`src/rtl/csr_inst_queue.sv`:
```
// CSR instruction queue: write side of a gray-pointer CDC queue.
// Dispatch writes entries here, and CSR issue reads the flattened entries in its own clock domain.
module csr_inst_queue #(
  parameter int unsigned DEPTH = 16,
  parameter int unsigned IW    = 113,
  parameter int unsigned SYNC  = 2
) (
  input  logic                      clk,
  input  logic                      rstn,
  input  logic                      i_valid,
  output logic                      o_ready,
  input  logic [IW-1:0]             i_inst,
  input  logic                      i_flush,
  input  logic [$clog2(DEPTH):0]    i_rd_gray,
  output logic [DEPTH*IW-1:0]       o_entries,
  output logic [$clog2(DEPTH):0]    o_wr_gray,
  output logic                      o_full,
  output logic [$clog2(DEPTH):0]    o_count,
  output logic                      o_overflow
);

  localparam int unsigned AW = $clog2(DEPTH);
  localparam int unsigned PW = AW + 1;

  logic [PW-1:0] r_wr_bin;
  logic [PW-1:0] r_wr_gray;
  logic [PW-1:0] r_sync [SYNC];
  logic [IW-1:0] r_mem  [DEPTH];
  logic          r_overflow;

  logic [PW-1:0] w_rd_gray_s;
  logic [PW-1:0] w_rd_bin_s;
  logic [PW-1:0] w_wr_bin_nxt;
  logic          w_full;
  logic          w_handshake;

  function automatic logic [PW-1:0] bin2gray(input logic [PW-1:0] b);
    return b ^ (b >> 1);
  endfunction

  // Each binary bit is the XOR of all gray bits at or above it.
  function automatic logic [PW-1:0] gray2bin(input logic [PW-1:0] g);
    logic [PW-1:0] b;
    b = '0;
    for (int i = 0; i < PW; i++) begin
      b[i] = ^(g >> i);
    end
    return b;
  endfunction

  // Decode the synchronized read pointer and derive flags and handshake.
  always_comb begin
    w_rd_gray_s  = r_sync[SYNC-1];
    w_rd_bin_s   = gray2bin(w_rd_gray_s);
    w_wr_bin_nxt = r_wr_bin + PW'(1);
    w_full       = (r_wr_gray == {~w_rd_gray_s[PW-1:PW-2], w_rd_gray_s[PW-3:0]});
    w_handshake  = i_valid & ~w_full & ~i_flush;
  end

  // Write pointer in binary and gray. A flush rewinds it to the consumer position.
  always_ff @(posedge clk or negedge rstn) begin
    if (!rstn) begin
      r_wr_bin  <= '0;
      r_wr_gray <= '0;
    end else if (i_flush) begin
      r_wr_bin  <= w_rd_bin_s;
      r_wr_gray <= bin2gray(w_rd_bin_s);
    end else if (w_handshake) begin
      r_wr_bin  <= w_wr_bin_nxt;
      r_wr_gray <= bin2gray(w_wr_bin_nxt);
    end
  end

  // Read-pointer synchronizer chain from the CSR issue domain.
  always_ff @(posedge clk or negedge rstn) begin
    if (!rstn) begin
      for (int i = 0; i < SYNC; i++) r_sync[i] <= '0;
    end else begin
      r_sync[0] <= i_rd_gray;
      for (int i = 1; i < SYNC; i++) r_sync[i] <= r_sync[i-1];
    end
  end

  // Entry storage. The entry is written on the same edge that advances the gray pointer.
  always_ff @(posedge clk or negedge rstn) begin
    if (!rstn) begin
      for (int k = 0; k < DEPTH; k++) r_mem[k] <= '0;
    end else if (w_handshake) begin
      r_mem[r_wr_bin[AW-1:0]] <= i_inst;
    end
  end

  // Sticky overflow flag: dispatch offered an instruction while the queue was full.
  always_ff @(posedge clk or negedge rstn) begin
    if (!rstn) begin
      r_overflow <= 1'b0;
    end else if (i_valid && w_full) begin
      r_overflow <= 1'b1;
    end
  end

  // Flatten the entries and drive the status outputs.
  always_comb begin
    for (int k = 0; k < DEPTH; k++) begin
      o_entries[k*IW +: IW] = r_mem[k];
    end
    o_wr_gray  = r_wr_gray;
    o_full     = w_full;
    o_count    = r_wr_bin - w_rd_bin_s;
    o_ready    = ~w_full & ~i_flush;
    o_overflow = r_overflow;
  end

endmodule

```
`config.mk`:
```
export PLATFORM = asap7
export DESIGN_NAME = csr_inst_queue
export DESIGN_NICKNAME = d
export VERILOG_FILES = /design/src/rtl/csr_inst_queue.sv
export SDC_FILE = /design/constraint.sdc
export NUM_CORES = 2
export LEC_CHECK = 0
export ABC_AREA = 0
export ABC_CLOCK_PERIOD_IN_PS = 818
export BUFFER_PORTS_ARGS = -buffer_cell BUFx4_ASAP7_75t_R
export CORE_AREA = 1.2 1.2 65.5 65.7
export CORNER = BC
export CTS_BUF_LIST = BUFx8_ASAP7_75t_R
export CTS_CLUSTER_SIZE = 10
export DETAILED_ROUTE_END_ITERATION = 12
export DIE_AREA = 0 0 66.7 66.9
export PLACE_DENSITY = 0.48
export SLEW_MARGIN = 10
export SYNTH_ARGS = -nofsm -noshare
export SYNTH_HDL_FRONTEND = slang
export SYNTH_SLANG_ARGS = --single-unit
export TNS_END_PERCENT = 50
```
`constraint.sdc`:
```
# times in ps, capacitances in fF
create_clock -name clk -period 818 [get_ports clk]
set_clock_uncertainty 15 [all_clocks]
set_input_delay 163.6 -clock clk [delete_from_list [all_inputs] [get_ports clk]]
set_output_delay 163.6 -clock clk [all_outputs]
set_load 1 [all_outputs]
```
# After elaboration in Yosys (flattened, before gate mapping)
# Cells that the tools add are included.
# word_totals
register_bits	1829
latchBits	0
ramBits	0
rom_bits	0
in_bits	122
out_inout_bits	1821
word_cells	50
n_memories	0
# op_classes
n_addsub	2
n_mul	0
n_div	0
order_cmp	2
n_eq_ne	1
n_shift	0
n_mux	7
bitwise	9
n_reduce_logical	8
# ops
op	n
$bwmux 1808	1
$demux 113 s4	1
$mux 113	1
$reduce_xor 5->1	5
$mux 5	4
$xor 5x4->5	2
$add 5x1->5 const B	1
$eq 5x5->1	1
$ge 5x5->1 const B	1
$lt 5x1->1 const B	1
$not 4->5	1
$sub 5x5->5	1
$and 1x1->1	3
$logic_and 1x1->1	2
$not 1->1	2
$not 2->2	1
$reduce_bool 2->1	1

# Depth between registers and ports, before layout
# depth
word_depth	7
mapped_depth	11
depth_no_buf	11

# Worst setup path after synthesis
# No wires, ideal clock.
# synth_timing
path_kind	register -> output
from	register r_sync (netlist bit w_rd_gray_s[3])
to	output port o_count[4]
arrival_time_ps	295.2
t_required_ps	639.4
path_slack_ps	344.2
path_stages_with_launch	12
path_buffers	0
cell_sequence	DFFASRHQNx1 > XOR2x2 > XNOR2x2 > XNOR2x2 > XNOR2x2 > AND2x2 > FAx1 > INVx1 > OA211x2 > AO21x1 > AO21x1 > XNOR2x2
# synth_via
elab_chain_cells	2
elab_cells_between_ends	5
cone_classes	add/sub (1); reduce/logical (4)
# synth_rtl
element	line_no	rtl
start: declaration	27	logic [PW-1:0] r_sync [SYNC];
$reduce_xor 5->1	46	b[i] = ^(g >> i);
$sub 5x5->5 *	109	o_count = r_wr_bin - w_rd_bin_s;
end: declaration	18	output logic [$clog2(DEPTH):0] o_count,
# Mark *: on every way between the ends. The rest lies on a longest branch, timed or not.

# Final worst setup path
# Ends and elaborated chain as after synthesis.

==> impl_metrics.env <==
export IMPL_status="finished clean"
export IMPL_synth_distinct_cells=32
export IMPL_path_delay_family="XOR/XNOR gates"
export IMPL_p_sw_mw=5.79
export IMPL_ctsHoldBuffers=0
export IMPL_ioPinCount=1943
export IMPL_syn_to_final_growth_pct=27.5
export IMPL_fin_crit_sh_pct=75.3
export IMPL_seq_area_frac_synth_pct=60.0
export IMPL_clock_fmax_ghz=1.62
export IMPL_cts_sinks=1828
export IMPL_cp_max_fo=6
export IMPL_crit_type="flop to output port"
export IMPL_finalSetupViolations=0
export IMPL_place_inst=12000
export IMPL_vias=87800
export IMPL_required_ps=639
export IMPL_cts_buffers=223
export IMPL_synth_adder_area_share_pct=0.0353
export IMPL_critPathBufInv=2
export IMPL_worst_pin_slew_ps=316
export IMPL_clk_path_buf_depth=4
export IMPL_fin_cells=12400
export IMPL_synthFlopType="DFFASRHQNx1"
export IMPL_fin_nets=11600
export IMPL_switching_share_pct=32.1
export IMPL_worstSetupStartpointType="flop"
export IMPL_worstPathArrival_ps=438
export IMPL_antenna_cells=0
export IMPL_cp_cell_sequence="XOR2x2 -> XNOR2x2 -> XNOR2x2 -> XNOR2x2 -> AND2x2 -> FAx1 -> INVx1 -> OA211x2 -> AO21x1 -> AO21x1 -> XNOR2x2 -> BUFx4"
export IMPL_initial_core_util_pct=28.0
export IMPL_drtIter0Drc=1929
export IMPL_grt_pass1_wl_mm=58.7
export IMPL_most_common_layout_cells="1,941 x BUFx4, 1,933 x INVx1, 1,828 x DFFASRHQNx1, 1,828 x TIEHIx1, 1,699 x NOR2x1"
export IMPL_tns_ps=0
export IMPL_leakagePower_nw=710
export IMPL_r2r_slack_ps=366
export IMPL_die_w_um=66.7
export IMPL_wl_mm=44.2
export IMPL_synthSimpleGateAreaFrac_pct=14.1
export IMPL_post_route_drc_count=0
export IMPL_htree_levels=4
export IMPL_die_h_um=66.9
export IMPL_overflow=0
export IMPL_powerDensity_mw_per_mm2=12200
export IMPL_cts_resized=0
export IMPL_holdPathEnd="w_rd_gray_s[3]"
export IMPL_vias_per_cell=7.10
export IMPL_slew_headroom_pct=1.16
export IMPL_rsz0062_at_grt="false"
export IMPL_clk_pin_slew_ps=12
export IMPL_post_cts_setup_buffers=0
export IMPL_slew_violations=0
export IMPL_dr_pass1_iters=5
export IMPL_max_stage_delay_ps=52
export IMPL_syn_inst=7891
export IMPL_grt_max_degree=101
export IMPL_clockRootBuffer="BUFx8"
export IMPL_die_area_mm2=0.00446
export IMPL_crit_top_cell="XNOR2x2"
export IMPL_synth_async_sr_flop_share_pct=100
export IMPL_intPower_mw=12.2
export IMPL_r2r_start="r_wr_bin[4]"
export IMPL_path_depth=12
export IMPL_synth_xor_xnor_area_share_pct=0.251
export IMPL_layout_min_cycle_time_ps=616
export IMPL_clkPwrFrac_pct=15.0
export IMPL_coreArea_mm2=0.00413
export IMPL_crit_path_top_delay_cell="DFFASRHQNx1"
export IMPL_reg2regPathDepth=6
export IMPL_routabilityCongestion=0.587
export IMPL_rows=238
export IMPL_cp_end_kind="output port"
export IMPL_grt_use_total_pct=11.3
export IMPL_wire_per_inst_um=3.57
export IMPL_hold_start="r_sync[8]"
export IMPL_netlist_area_mm2=0.00116
export IMPL_pwr_share_seq_pct=40.7
export IMPL_dp_hpwl_mm=31.7
export IMPL_cts_tree="built"
export IMPL_ir_worst_vdd_v=0.00332
export IMPL_ant_nets=0
export IMPL_yosys_warnings=1
export IMPL_drive_gt1_share_pct=24.6
export IMPL_synth_comb_area_leader="compound AO/OA/AOI/OAI gates"
export IMPL_port_buffers=1942
export IMPL_hold_path_depth=1
export IMPL_hold_viol=0
export IMPL_maxCapViolations=0
export IMPL_layout_commonest_cell="BUFx4"
export IMPL_grt_pass1_vias=74200
export IMPL_holdCritPathClass="flop to flop"
export IMPL_reg2reg_to="o_entries[831]"
export IMPL_synth_compound_area_share_pct=14.5
export IMPL_insertion_delay_ps=97
export IMPL_postSynthAreaPerCell_um2=0.146
export IMPL_ys_ff_latch=1828
export IMPL_p_comb_share_pct=44.4
power groups by stage:
stage / logic (mW) / clock network [mW] / registers [mW]
after floorplan: 3.93 / 0 / 7.21
after global placement: 8.03 / 0 / 7.37
after detailed placement: 8.03 / 0 / 7.38
after CTS: 8.07 / 2.73 / 7.32
after global routing: 8.36 / 2.85 / 7.42
final: 8.00 / 2.70 / 7.33
cells by family after synthesis:
| family | Yosys count |
|---|---|
| other | 1 |
| buffers and inverters | 2358 |
| AOI/OAI and AO/OA | 1830 |
| adders and majority gates | 2 |
| and+or+nand+nor | 1854 |
| xor gates and xnor gates | 18 |
| DFF | 1828 |
layer usage:
metal  up-vias  routed length, um  GRT usage [%]  part of all wire [%]
M2       50700              16100           25.3                    36
M5          14               1940           2.80                   4.4
M7           -                  2              0                0.0045
M3        6771              20100           21.9                    46
M4        1555               5990           5.89                    14
M1       28700                  -              -                     -
M6           2                  8              0                 0.018
stage by stage:
step / hold WS, ps / power [mW] / util, % / cell area (um2) / setup slack, ps
2_1_floorplan: 15.8 / 11.1 / - / 1240 / 344
3_3_place_gp: 16.3 / 15.4 / 34.5 / 1420 / 297
3_5_place_dp: 16.2 / 15.4 / 34.5 / 1420 / 299
4_1_cts: 16.1 / 18.1 / 35.7 / 1470 / 188
5_1_grt: 16.2 / 18.6 / 35.7 / 1470 / 179
6_report: 15.2 / 18.0 / 35.7 / 1470 / 202
cell usage after synthesis (3+ instances only):
cell         number  area (um2)
AND2x2           12        1.05
AND3x1           10       0.875
AND4x1            9       0.919
AND5x1            3       0.350
AO21x1         1363         119
AO21x2          340        34.7
BUFx12f           9        2.36
BUFx2           203        14.8
BUFx3           216        18.9
BUFx4f           14        1.63
BUFx6f           81        11.8
DFFASRHQNx1    1828         693
INVx1          1834        80.2
NAND2x1         117        10.2
NOR2x1         1699         149
OA21x2          119        12.1
XNOR2x2          13        2.08
XOR2x2            4       0.642
registers in the layout, indices dropped and copies added (netlist names):
name,count
o_wr_gray,4
r_sync,5
o_overflow,1
w_rd_gray_s,5
o_entries,1808
r_wr_bin,5
worst max path at each step:
stage / end / slack, ps / from
floorplan: o_count[4] / 344 / w_rd_gray_s[3]
global placement: o_count[4] / 297 / w_rd_gray_s[3]
detailed placement: o_entries[85] / 299 / i_flush
CTS: o_count[4] / 188 / w_rd_gray_s[3]
global route: o_count[4] / 179 / w_rd_gray_s[3]
finish: o_count[4] / 202 / w_rd_gray_s[3]
final cells by class:
type	instances	area [um2]
well taps	716	20.9
clock buffers	251	43.9
flip-flops and latches	1828	693
fillers	20000	2650
tie cells	1828	80.0
inverters	1835	80.3
clock inverters	118	6.85
repair buffers	2092	215
multi-input cells	3704	334
No activity file was read; power rests on OpenSTA's default activity.
